### config.mk
export PLATFORM = ihp-sg13g2
export DESIGN_NAME = ybus_arbiter_flat
export DESIGN_NICKNAME = d
export VERILOG_FILES = /design/src/rtl/ybus_arbiter_if.sv /design/src/rtl/ybus_arbiter.sv /design/src/flat_wrapper.sv
export SDC_FILE = /design/constraint.sdc
export NUM_CORES = 1
export LEC_CHECK = 0
export BUFFER_PORTS_ARGS = -buffer_cell sg13g2_buf_2
export CAP_MARGIN = 20
export CORE_AREA = 22 22 144 147
export CTS_CLUSTER_DIAMETER = 200
export CTS_CLUSTER_SIZE = 8
export DETAILED_ROUTE_END_ITERATION = 16
export DIE_AREA = 0 0 166 169
export GPL_TIMING_DRIVEN = 0
export PLACE_DENSITY = 0.67
export SLEW_MARGIN = 20
export SYNTH_ARGS = -nofsm -noshare
export SYNTH_HDL_FRONTEND = slang
export SYNTH_SLANG_ARGS = --single-unit
### constraint.sdc
create_clock -name clk -period 1.28 [get_ports clk]
set_input_delay 0.064 -clock clk [delete_from_list [all_inputs] [get_ports clk]]
set_output_delay 0.064 -clock clk [all_outputs]
set_load 0.02 [all_outputs]
### src/rtl/ybus_arbiter_if.sv
// ybus_arbiter_if: bundle of all Y-side, Z-side and configuration signals of
// the two-buffer Y-bus arbiter.
//   master : arbiter view (drives YACKx, ZREQ/ZDATA/ZPARITY/ZSRC, PARITYSEL,
//            PERR, ERRCNT; samples YREQx/YDATAx/YPARITYx, ZACK, CFG, ERRCLR)
//   slave  : environment view (write buffers, consumer, configuration)
interface ybus_arbiter_if #(
   parameter int unsigned DATA_W   = 32,
   parameter int unsigned ERRCNT_W = 8
);
   logic                CFG_PARITYSEL;
   logic                PARITYSEL;
   logic                YREQ0;
   logic [DATA_W-1:0]   YDATA0;
   logic                YPARITY0;
   logic                YACK0;
   logic                YREQ1;
   logic [DATA_W-1:0]   YDATA1;
   logic                YPARITY1;
   logic                YACK1;
   logic                ZREQ;
   logic [DATA_W-1:0]   ZDATA;
   logic                ZPARITY;
   logic                ZSRC;
   logic                ZACK;
   logic                PERR;
   logic [ERRCNT_W-1:0] ERRCNT;
   logic                ERRCLR;

   modport master (
      input  CFG_PARITYSEL, YREQ0, YDATA0, YPARITY0, YREQ1, YDATA1, YPARITY1,
             ZACK, ERRCLR,
      output PARITYSEL, YACK0, YACK1, ZREQ, ZDATA, ZPARITY, ZSRC, PERR, ERRCNT
   );

   modport slave (
      output CFG_PARITYSEL, YREQ0, YDATA0, YPARITY0, YREQ1, YDATA1, YPARITY1,
             ZACK, ERRCLR,
      input  PARITYSEL, YACK0, YACK1, ZREQ, ZDATA, ZPARITY, ZSRC, PERR, ERRCNT
   );
endinterface

### src/rtl/ybus_arbiter.sv
// ybus_arbiter: round-robin arbiter sharing one downstream Z-bus consumer
// between two write buffers using 4-phase YREQ/YACK handshakes. The granted
// word is forwarded on the Z side, its parity is checked against PARITYSEL,
// and the upstream YACK is raised only after the consumer has acknowledged.
// Ports:
//   clk  - system clock, posedge
//   rst  - asynchronous active-high reset
//   bus  - ybus_arbiter_if.master (Y side, Z side, parity config, error count)
module ybus_arbiter #(
   parameter int unsigned DATA_W   = 32,
   parameter int unsigned ERRCNT_W = 8
) (
   input logic           clk,
   input logic           rst,
   ybus_arbiter_if.master bus
);

   typedef enum logic [1:0] {
      IDLE = 2'd0,
      FWD  = 2'd1,
      RET  = 2'd2
   } state_t;

   state_t              state;
   logic                last;

   logic                sel_c;
   logic [DATA_W-1:0]   sel_data_c;
   logic                sel_par_c;
   logic                grant_c;
   logic                exp_par_c;
   logic                mismatch_c;
   logic                sel_req_c;
   logic [ERRCNT_W-1:0] cnt_base_c;
   logic [ERRCNT_W-1:0] cnt_next_c;

   // Request selection, parity check and saturating error-count update
   always_comb begin
      sel_c = 1'b0;
      if (bus.YREQ0 && bus.YREQ1) begin
         sel_c = ~last;
      end else if (bus.YREQ1) begin
         sel_c = 1'b1;
      end
      sel_data_c = sel_c ? bus.YDATA1 : bus.YDATA0;
      sel_par_c  = sel_c ? bus.YPARITY1 : bus.YPARITY0;
      // A consumer still holding ZACK in IDLE blocks any new grant
      grant_c    = (state == IDLE) && (bus.YREQ0 || bus.YREQ1) && !bus.ZACK;
      exp_par_c  = bus.PARITYSEL ? ~^sel_data_c : ^sel_data_c;
      mismatch_c = grant_c && (sel_par_c != exp_par_c);
      // Clear takes effect before the count, so clear+error yields 1
      cnt_base_c = bus.ERRCLR ? '0 : bus.ERRCNT;
      cnt_next_c = cnt_base_c;
      if (mismatch_c && (cnt_base_c != {ERRCNT_W{1'b1}})) begin
         cnt_next_c = cnt_base_c + ERRCNT_W'(1);
      end
      // Request line of the requester currently being served
      sel_req_c  = bus.ZSRC ? bus.YREQ1 : bus.YREQ0;
   end

   // Arbitration FSM with registered outputs
   always_ff @(posedge clk or posedge rst) begin
      if (rst) begin
         state         <= IDLE;
         last          <= 1'b1;
         bus.PARITYSEL <= 1'b0;
         bus.YACK0     <= 1'b0;
         bus.YACK1     <= 1'b0;
         bus.ZREQ      <= 1'b0;
         bus.ZDATA     <= '0;
         bus.ZPARITY   <= 1'b0;
         bus.ZSRC      <= 1'b0;
         bus.PERR      <= 1'b0;
         bus.ERRCNT    <= '0;
      end else begin
         bus.PERR   <= 1'b0;
         bus.ERRCNT <= cnt_next_c;
         case (state)
            IDLE: begin
               bus.PARITYSEL <= bus.CFG_PARITYSEL;
               if (grant_c) begin
                  bus.ZDATA   <= sel_data_c;
                  bus.ZPARITY <= sel_par_c;
                  bus.ZSRC    <= sel_c;
                  bus.ZREQ    <= 1'b1;
                  bus.PERR    <= mismatch_c;
                  state       <= FWD;
               end
            end
            FWD: begin
               if (bus.ZACK) begin
                  bus.ZREQ <= 1'b0;
                  if (bus.ZSRC) begin
                     bus.YACK1 <= 1'b1;
                  end else begin
                     bus.YACK0 <= 1'b1;
                  end
                  state <= RET;
               end
            end
            RET: begin
               // Both sides must have released, in any order
               if (!bus.ZACK && !sel_req_c) begin
                  bus.YACK0 <= 1'b0;
                  bus.YACK1 <= 1'b0;
                  last      <= bus.ZSRC;
                  state     <= IDLE;
               end
            end
            default: state <= IDLE;
         endcase
      end
   end

endmodule

### src/flat_wrapper.sv
// flat-port wrapper written by rule: the top's interface ports become plain ports
module ybus_arbiter_flat 
#(
   parameter int unsigned DATA_W   = 32,
   parameter int unsigned ERRCNT_W = 8
)
  (clk, rst, bus_CFG_PARITYSEL, bus_YREQ0, bus_YDATA0, bus_YPARITY0, bus_YREQ1, bus_YDATA1, bus_YPARITY1, bus_ZACK, bus_ERRCLR, bus_PARITYSEL, bus_YACK0, bus_YACK1, bus_ZREQ, bus_ZDATA, bus_ZPARITY, bus_ZSRC, bus_PERR, bus_ERRCNT);
  ybus_arbiter_if #(.DATA_W(DATA_W), .ERRCNT_W(ERRCNT_W)) bus_i ();
  input logic clk;
  input logic rst;
  input wire logic [$bits(bus_i.CFG_PARITYSEL)-1:0] bus_CFG_PARITYSEL;
  input wire logic [$bits(bus_i.YREQ0)-1:0] bus_YREQ0;
  input wire logic [$bits(bus_i.YDATA0)-1:0] bus_YDATA0;
  input wire logic [$bits(bus_i.YPARITY0)-1:0] bus_YPARITY0;
  input wire logic [$bits(bus_i.YREQ1)-1:0] bus_YREQ1;
  input wire logic [$bits(bus_i.YDATA1)-1:0] bus_YDATA1;
  input wire logic [$bits(bus_i.YPARITY1)-1:0] bus_YPARITY1;
  input wire logic [$bits(bus_i.ZACK)-1:0] bus_ZACK;
  input wire logic [$bits(bus_i.ERRCLR)-1:0] bus_ERRCLR;
  output wire logic [$bits(bus_i.PARITYSEL)-1:0] bus_PARITYSEL;
  output wire logic [$bits(bus_i.YACK0)-1:0] bus_YACK0;
  output wire logic [$bits(bus_i.YACK1)-1:0] bus_YACK1;
  output wire logic [$bits(bus_i.ZREQ)-1:0] bus_ZREQ;
  output wire logic [$bits(bus_i.ZDATA)-1:0] bus_ZDATA;
  output wire logic [$bits(bus_i.ZPARITY)-1:0] bus_ZPARITY;
  output wire logic [$bits(bus_i.ZSRC)-1:0] bus_ZSRC;
  output wire logic [$bits(bus_i.PERR)-1:0] bus_PERR;
  output wire logic [$bits(bus_i.ERRCNT)-1:0] bus_ERRCNT;
  assign bus_i.CFG_PARITYSEL = bus_CFG_PARITYSEL;
  assign bus_i.YREQ0 = bus_YREQ0;
  assign bus_i.YDATA0 = bus_YDATA0;
  assign bus_i.YPARITY0 = bus_YPARITY0;
  assign bus_i.YREQ1 = bus_YREQ1;
  assign bus_i.YDATA1 = bus_YDATA1;
  assign bus_i.YPARITY1 = bus_YPARITY1;
  assign bus_i.ZACK = bus_ZACK;
  assign bus_i.ERRCLR = bus_ERRCLR;
  assign bus_PARITYSEL = bus_i.PARITYSEL;
  assign bus_YACK0 = bus_i.YACK0;
  assign bus_YACK1 = bus_i.YACK1;
  assign bus_ZREQ = bus_i.ZREQ;
  assign bus_ZDATA = bus_i.ZDATA;
  assign bus_ZPARITY = bus_i.ZPARITY;
  assign bus_ZSRC = bus_i.ZSRC;
  assign bus_PERR = bus_i.PERR;
  assign bus_ERRCNT = bus_i.ERRCNT;
  ybus_arbiter #(.DATA_W(DATA_W), .ERRCNT_W(ERRCNT_W)) u_core (.clk(clk), .rst(rst), .bus(bus_i));
endmodule
==> metrics, run 1 <==
CP Capture Type flop; worst skew pair latency ~0.24 ns; slew margin rel. 90.3%; overall routing resource usage between 7 and 8%; Via density approximately 5.6; Layout Skew 0.00542 ns; antenna cells 0; most frequent cells in the layout buf_2, xnor2_1, dfrbpq_1, nand2_1, o21ai_1; commonest non-fill, non-tap cell in the layout buf_2; post-DR wirelength/cell 28.5 um; NetSw between 2 and 2.5 mW; Synth Instances 366; Yosys warnings 1; Switching Share a little under a third; Metal2 wire length approximately 7.8 mm; Worst setup SP type flop; Reg-to-Reg Start u_core.last; first-pass GRT wire length roughly 23 mm; Root Driver buf_4; total wire length around 15 mm; worst slack, placed -0.553 ns; min-delay worst type primary input to flop; mux cell area share after synthesis under 10%; register area share after synthesis a little over two fifths; failing checks setup timing; area share of and/or/nand/nor cells after synthesis between 10% and 20%; DRT iter0 DRCs around 130; setup ws final -0.222 ns; Synth cell types 23; antenna violations before repair 0; Worst Hold Depth 2; worst-path fanout max 8; cell area after synthesis ~5800 um2; Residual DRC 0; Port Buffers between 100 and 150; Synth Net Count 439; largest net degree at the start of global routing 9; Core Region approximately 15000 um2; reg-to-reg critical path endpoint u_core.bus.ERRCNT[4]; Post-Syn Area per Cell 15.8 um2; P_leak just under 500 nW; clk slew on worst S/H paths approximately 0.050 ns; Final Hold Fails 0; DR vias roughly 3000; CTS sink cnt 50; post-synthesis xor/xnor area fraction between 10% and 20%; CP Data Arrival Time 1.62 ns; HPWL after DPL 12.9 mm; Placer Congestion 0.604; Compound-Gate Fraction of Synth Area between 10% and 20%; share of total power in combinational logic between 40% and 50%; status finished with violations; worst hold path endpoint u_core.bus.PARITYSEL; area grow syn2layout 30.1%; maximum vdd drop ~9.8 mV; main combinational cell family by area after synthesis simple AND/OR/NAND/NOR gates; grt ovf 0; nets around 610; io pins between 100 and 150; die width ~170 um; f_max 666 MHz; Tapcells 0; Clock Power Share under 10%; Cell Int Power 4.80 mW; clk buf depth 2; fraction of layout cells with a size suffix above 1 around 29%; FF-to-FF path depth 11; die area between 20000 and 30000 um2; initial core utilization about two fifths; Final ANT Viol Nets 0; Die H 169 um; Slew @ Worst Pin 0.243 ns; Tmin final between 1.5 and 2 ns; endpoints failing setup 9; num rows 32; number of global-route vias before repair roughly 3200; critical path class flop to flop; TritonCTS Buffers 9; HP Start bus_CFG_PARITYSEL; R2R setup slack -0.22 ns; TritonCTS clock tree done; max cap viols 0; WL Metal3 between 7 and 8 mm; max-fanout violation count 0; RSZ-0062 raised after global routing true; Metal4 routed WL between 400 and 500 um; Cell Pwr Density just over 900 nW/um2; Reg power frac a little under half; crit share post-route 117%; fin. max-slew vios 0; hold slack around 0.028 ns; required time of the worst setup path 1.40 ns; post-synthesis register bit count 50; # H-tree levels 3; router iterations before antenna repair 4
## how the worst max path moves through the flow
stage / slack (ns) / to / cells after the start / from
6_report: -0.22 / u_core.bus.ERRCNT[4] / 11 / u_core.last
5_1_grt: -0.29 / u_core.bus.ERRCNT[2] / 11 / u_core.last
4_1_cts: -0.20 / u_core.bus.ERRCNT[4] / 11 / u_core.last
3_5_place_dp: -0.55 / u_core.bus.ERRCNT[5] / 11 / u_core.last
3_3_place_gp: -0.31 / u_core.bus.ZDATA[20] / 2 / rst
2_1_floorplan: 0.001 / u_core.bus.ERRCNT[2] / 9 / u_core.last
## area by class of cell
class / instances / area [um2]
timing repair buffer: 160 / 1520
fill: 897 / 7240
clock inverter: 6 / 32.7
buffer: 20 / 229
inverter: 7 / 38.1
multi-input combinational: 288 / 3110
clock buffer: 9 / 131
sequential: 50 / 2450
## critical path, cell delays in order (launching register included)
cell,delay (ns)
dfrbpq_1,0.19
nand2b_2,0.10
nand2_2,0.08
buf_8,0.10
buf_16,0.07
mux2_1,0.14
xnor2_1,0.10
xnor2_1,0.13
buf_8,0.11
buf_16,0.07
mux2_1,0.16
mux2_1,0.14
## cell families after synthesis
| logic type | count (synthesis) |
|---|---|
| buf+inv | 28 |
| xor+xnor | 65 |
| compound gates | 76 |
| flops | 50 |
| mux | 21 |
| simple gates | 126 |
## cells in the mapped netlist
master / number / area [um2]
dfrbpq_1: 50 / 2450
xnor2_1: 49 / 711
nand2_1: 45 / 327
o21ai_1: 40 / 363
and2_1: 38 / 345
a21oi_1: 35 / 318
mux2_1: 19 / 345
buf_1: 16 / 116
xor2_1: 16 / 232
nor2_1: 13 / 94.3
nor2b_1: 10 / 90.7
inv_1: 7 / 38.1
nand2b_1: 7 / 63.5
nand3_1: 5 / 45.4
nand4_1: 3 / 32.7
and3_1: 2 / 25.4
and4_1: 2 / 29.0
buf_4: 2 / 29.0
buf_8: 2 / 47.2
mux2_2: 2 / 39.9
a21o_1: 1 / 12.7
buf_2: 1 / 9.07
nor3_1: 1 / 9.07
## power groups by stage
stage          Sequential [mW]  Combinational [mW]  Clock [mW]
3_3_place_gp              3.18                2.62           0
4_1_cts                   3.16                3.09       0.660
5_1_grt                   3.21                3.37       0.720
6_report                  3.16                3.11       0.636
2_1_floorplan             3.46                1.47           0
3_5_place_dp              3.19                2.77           0
## per-stage QoR
stage               power (mW)  area [um2]  cells  utilization, %  setup TNS, ns
floorplan                 4.93        5780    366               -              0
global route              7.29        7510    540            50.9          -2.32
detailed placement        5.96        7060    512            47.9          -5.53
finish                    6.91        7510    540            50.9          -1.71
global placement          5.80        6860    485            46.5         -16.27
CTS                       6.92        7400    535            50.2          -1.49
## state kept, by name, summed over array words and instances (netlist names)
signal,flops
u_core.bus.ZDATA,32
u_core.bus.ERRCNT,8
u_core.state,2
u_core.bus.PARITYSEL,1
u_core.bus.PERR,1
u_core.bus.YACK0,1
u_core.bus.YACK1,1
u_core.bus.ZPARITY,1
u_core.bus.ZREQ,1
u_core.bus.ZSRC,1
u_core.last,1
## metal layers
metal	vias up	part of all wire, %	GRT usage, %
Metal1	1588	-	-
Metal2	1342	51	17.9
Metal3	75	46	12.1
Metal4	0	2.8	0
Metal5	-	0	0
## what timing repair did
item	4_1_cts	5_1_grt
setup buffers	9	7
hold buffers	1	0
resized for setup	22	15
endpoints found under the setup margin	35	35
hold endpoints to repair	1	0
pin swaps	3	5
No activity file was read; power rests on OpenSTA's default activity.
==> inputs of run 2 (changes only) <==
--- a/config.mk
+++ b/config.mk
@@ -7,13 +7,13 @@
 export LEC_CHECK = 0
 export BUFFER_PORTS_ARGS = -buffer_cell sg13g2_buf_2
 export CAP_MARGIN = 20
-export CORE_AREA = 22 22 144 147
+export CORE_AREA = 22 22 152 155
 export CTS_CLUSTER_DIAMETER = 200
-export CTS_CLUSTER_SIZE = 8
 export DETAILED_ROUTE_END_ITERATION = 16
-export DIE_AREA = 0 0 166 169
+export DIE_AREA = 0 0 174 177
 export GPL_TIMING_DRIVEN = 0
-export PLACE_DENSITY = 0.67
+export PLACE_DENSITY = 0.6
+export SKIP_CTS_REPAIR_TIMING = 1
 export SLEW_MARGIN = 20
 export SYNTH_ARGS = -nofsm -noshare
 export SYNTH_HDL_FRONTEND = slang
==> run 2 against run 1 <==
  * The run still ends with setup timing unresolved
  * Cell count decreased by 1.1%
  * Worst setup slack got worse by 0.049 ns
  * Register-to-register slack got worse by 0.05 ns
  * Critical endpoint is now u_core.bus.ERRCNT[6]
==> metrics, run 2 (synthesized netlist as in run 1, its figures left out) <==
critical path class flop to flop; min-delay worst type primary input to flop; R2R setup slack -0.27 ns; CP Capture Type flop; total negative slack -2.12 ns; Final Hold Fails 0; Non-Filler Instances between 500 and 600; num rows 35; HP Start bus_YDATA0[8]; largest net degree at the start of global routing 9; P_leak between 600 and 700 nW; Cell Pwr Density a little over 900 nW/um2; Switching Share between 30 and 40%; Port Buffers 119; failing checks setup timing; max reg flops 32; io pins 120; share of total power in combinational logic roughly 45%; largest registers u_core.bus.ZDATA x32, u_core.bus.ERRCNT x8, u_core.state x2; Top reg by flops u_core.bus.ZDATA; fin. max-slew vios 0; f_max 645 MHz; overall routing resource usage ~6.8%; Tmin final 1.55 ns; endpoints failing setup 9; max-fanout violation count 0; DRT iter0 DRCs roughly 170; slew margin rel. between 80% and 90%; number of global-route vias before repair ~3100; worst skew pair latency around 0.24 ns; antenna cells 0; post-DR wirelength/cell between 20 and 30 um; FF-to-FF path depth 11; total wire length around 16 mm; worst hold path endpoint u_core.bus.ZDATA[8]; Worst setup SP type flop; maximum vdd drop 23.9 mV; router iterations before antenna repair 4; Layout Skew between 0.005 and 0.006 ns; CP Data Arrival Time roughly 1.7 ns; Root Driver buf_4; Clock Power Share approximately a tenth; Worst Hold Depth 3; crit share post-route 121%; worst-path fanout max 8; nets 603; initial core utilization about a third; reg-to-reg critical path endpoint u_core.bus.ERRCNT[6]; CTS sink cnt 50; TritonCTS clock tree done; Core Region between 15000 and 20000 um2; # H-tree levels 3; Final Core Density 43.3%; Reg power frac a little under half; Fillers 1095; max cap viols 0; fraction of layout cells with a size suffix above 1 just under 30%; grt ovf 0; worst slack, placed -0.643 ns; Die H ~180 um; setup ws final -0.271 ns; first-pass GRT wire length roughly 23 mm; antenna violations before repair 0; Total Power a little under 7 mW; Via density 5.55; Final ANT Viol Nets 0; status finished with violations; die width roughly 170 um; Residual DRC 0; TritonCTS Buffers 9; number of cells after detailed placement between 500 and 600; area grow syn2layout 28.6%; DR vias just under 3000; NetSw 2.10 mW; clk slew on worst S/H paths around 0.050 ns; Tapcells 0; clk buf depth 2; Placer Congestion around 0.59; Slew @ Worst Pin roughly 0.26 ns; RSZ-0062 raised after global routing true; most frequent cells in the layout buf_2, xnor2_1, dfrbpq_1, nand2_1, o21ai_1; required time of the worst setup path about 1.4 ns; HPWL after DPL ~13 mm; Reg-to-Reg Start u_core.last; commonest non-fill, non-tap cell in the layout buf_2; Cell Int Power between 4 and 5 mW; die area about 30000 um2
==> run 2: final cells by class <==
type	instances	area, um2	share of cell area, %
Sequential cell	50	2450	33.0
Timing Repair Buffer	154	1460	19.7
Buffer	20	207	2.79
Clock inverter	6	32.7	0.440
Inverter	7	38.1	0.513
Multi-Input combinational cell	288	3100	41.8
Clock buffer	9	131	1.76
==> run 2: power by group through the flow <==
stage / registers (mW) / clock network [mW] / logic [mW]
6_report: 3.15 / 0.647 / 3.07
5_1_grt: 3.20 / 0.734 / 3.34
4_1_cts: 3.15 / 0.676 / 2.78
3_5_place_dp: 3.18 / 0 / 2.78
3_3_place_gp: 3.18 / 0 / 2.64
2_1_floorplan: 3.46 / 0 / 1.47
==> run 2: worst max-delay path by stage <==
stage	from	endpoint	slack, ns	cells past startpoint
after floorplan	u_core.last	u_core.bus.ERRCNT[2]	0.001	9
after global placement	rst	u_core.bus.ZDATA[25]	-0.33	2
after detailed placement	u_core.last	u_core.bus.ERRCNT[6]	-0.64	11
after CTS	u_core.last	u_core.bus.ERRCNT[6]	-0.67	11
after global routing	u_core.last	u_core.bus.ERRCNT[6]	-0.39	11
final	u_core.last	u_core.bus.ERRCNT[6]	-0.27	11
==> run 2: metrics by stage <==
step / hold WS, ns / area, um2
2_1_floorplan: 0.145 / 5780
3_3_place_gp: 0.241 / 6860
3_5_place_dp: 0.247 / 7050
4_1_cts: -0.00792 / 7220
5_1_grt: 0.0214 / 7420
6_report: 0.0418 / 7420
==> run 2: per-layer routing <==
metal	vias to the layer above	part of all wire (%)	wire [um]	track usage, %
Metal4	0	1.7	265	0
Metal5	-	0	0	0
Metal1	1581	-	-	-
Metal3	47	47	7380	11.3
Metal2	1335	51	8070	16.6
==> run 2: worst max-delay path, stage by stage (launching register included) <==
cell and delay (ns):
dfrbpq_1 0.19, nand2b_2 0.12, nand2_2 0.06, buf_8 0.08
buf_16 0.07, mux2_1 0.15, xnor2_1 0.13, xnor2_1 0.16
buf_8 0.11, buf_16 0.07, mux2_1 0.16, mux2_1 0.14
==> inputs of run 3 (changes only) <==
==> constraint.sdc (replaced) <==
create_clock -name clk -period 1.28 [get_ports clk]
set_input_delay 0.256 -clock clk [delete_from_list [all_inputs] [get_ports clk]]
set_output_delay 0.256 -clock clk [all_outputs]
set_load 0.02 [all_outputs]
==> run 3 against run 2 <==
  * The flow still finishes with violations (setup timing)
  * Sequential share of layout area grew 0.13 points
  * Non-clock buffer count unchanged
  * Critical path depth did not move
  * Clock skew rose by 0.0042 ns
  * Flip-flop and latch count is the same
  * Hold slack better by 0.16 ns
  * Cell count is the same
  * Sequential power about the same
  * Clock-buffer cell count did not move
  * Maximum frequency up 2.4%
  * Total power down 0.58%
  * Die area is the same
  * Critical path type is now primary input to flop
  * Critical endpoint is now u_core.bus.ERRCNT[3]
==> metrics, run 3 (synthesized netlist as in run 1, its figures left out) <==
Final Hold Fails 0; Residual DRC 0; first-pass GRT wire length roughly 23 mm; Buf/Inv on CP 3; Layout Skew just under 0.01 ns; RSZ-0062 raised after global routing true; Core Region roughly 17000 um2; crit share post-route 118%; critical path class primary input to flop; final instance area ~7400 um2; commonest non-fill, non-tap cell in the layout buf_2; nets 603; Slew @ Worst Pin ~0.25 ns; HPWL after DPL ~13 mm; max cap viols 0; antenna cells 0; Top reg by flops u_core.bus.ZDATA; delay-heaviest family, CP XOR/XNOR gates; TritonCTS clock tree done; required time of the worst setup path between 1 and 1.5 ns; most frequent cells in the layout buf_2, xnor2_1, dfrbpq_1, nand2_1, o21ai_1; endpoints failing setup 9; number of cells after detailed placement a little over 500; antenna violations before repair 0; Fillers ~1100; Placer Congestion between 0.6 and 0.7; failing checks setup timing; DRT iter0 DRCs between 90 and 100; overall routing resource usage 6.81%; number of global-route vias before repair around 3200; DR vias between 2000 and 3000; die area 30800 um2; fraction of layout cells with a size suffix above 1 28.7%; router iterations before antenna repair 4; post-DR wirelength/cell between 20 and 30 um; grt ovf 0; total wire length 15.4 mm; clk slew on worst S/H paths roughly 0.050 ns; fin. max-slew vios 0; f_max between 600 and 700 MHz; Port Buffers ~120; largest net degree at the start of global routing 9; CP Capture Type flop; io pins 120; worst skew pair latency between 0.2 and 0.25 ns; worst-path fanout max 8; Worst path max stage delay about 0.19 ns; max reg flops 32; Final Core Density between 40% and 50%; area grow syn2layout 28.2%; max-fanout violation count 0; crit-path cells buf_2 -> xor2_1 -> xnor2_1 -> xnor2_1 -> xor2_1 -> mux2_2 -> buf_8 -> buf_2 -> and4_1 -> mux2_1 -> mux2_1; CP Data Arrival Time about 1.6 ns; setup ws final -0.235 ns; num rows 35; Total Power 6.83 mW; slew margin rel. 90.0%; TritonCTS Buffers 9; clk buf depth 2; Tapcells 0; Non-Filler Instances approximately 530; P_leak about 640 nW; Root Driver buf_4; # H-tree levels 3; initial core utilization 33.7%; Worst setup SP type primary input; Via density about 5.6; maximum vdd drop slightly below 8 mV; Die H 177 um; CTS sink cnt 50; cell area after placement about 7000 um2; die width about 170 um; min-delay worst type primary input to flop; Final ANT Viol Nets 0; largest registers u_core.bus.ZDATA x32, u_core.bus.ERRCNT x8, u_core.state x2; slowest CP cell xnor2_1; status finished with violations; Tmin final 1.51 ns; Cell Pwr Density a little over 900 nW/um2
==> run 3: path summary, 6_finish.rpt <==
check,start,end,slack (ns),cells past startpoint
setup / recovery,bus_YDATA1[8],u_core.bus.ERRCNT[3],-0.23,11
hold / removal,bus_ZACK,u_core.state[0],0.20,2
setup reg to reg,u_core.last,u_core.bus.ERRCNT[6],-0.23,11
hold reg to reg,u_core.bus.ZDATA[26],u_core.bus.ZDATA[26],0.28,2
max in group asynchronous,rst,u_core.bus.ZDATA[28],0.52,4
min in group asynchronous,rst,u_core.bus.ZDATA[25],0.44,3
==> run 3: per-stage QoR <==
step	hold slack [ns]	worst slack [ns]	setup TNS (ns)
detailed placement	0.275	-0.767	-14.41
finish	0.202	-0.235	-1.83
global route	0.186	-0.342	-2.80
global placement	0.271	-0.343	-4.62
floorplan	0.297	-0.138	-0.867
CTS	0.178	-0.653	-9.79
==> run 3: where the power goes <==
| part | total (mW) | internal [mW] | switching (mW) |
|---|---|---|---|
| clock network | 0.645 | 0.274 | 0.371 |
| registers | 3.15 | 2.94 | 0.205 |
| logic | 3.04 | 1.54 | 1.49 |
| total | 6.83 | 4.76 | 2.07 |
==> run 3: layer usage <==
| metal | track usage, % | routed length, um | vias up |
|---|---|---|---|
| Metal5 | 0 | 0 | - |
| Metal4 | 0 | 391 | 0 |
| Metal3 | 11.5 | 7320 | 55 |
| Metal2 | 16.3 | 7720 | 1352 |
| Metal1 | - | - | 1578 |
==> run 3: cell type report <==
type	instances	area, um2	share of cell area, %
multi-input combinational	288	3100	41.8
clock buffer	9	131	1.77
sequential	50	2450	33.1
buffer	20	209	2.82
clock inverter	6	32.7	0.441
inverter	7	39.9	0.539
timing repair buffer	154	1440	19.4
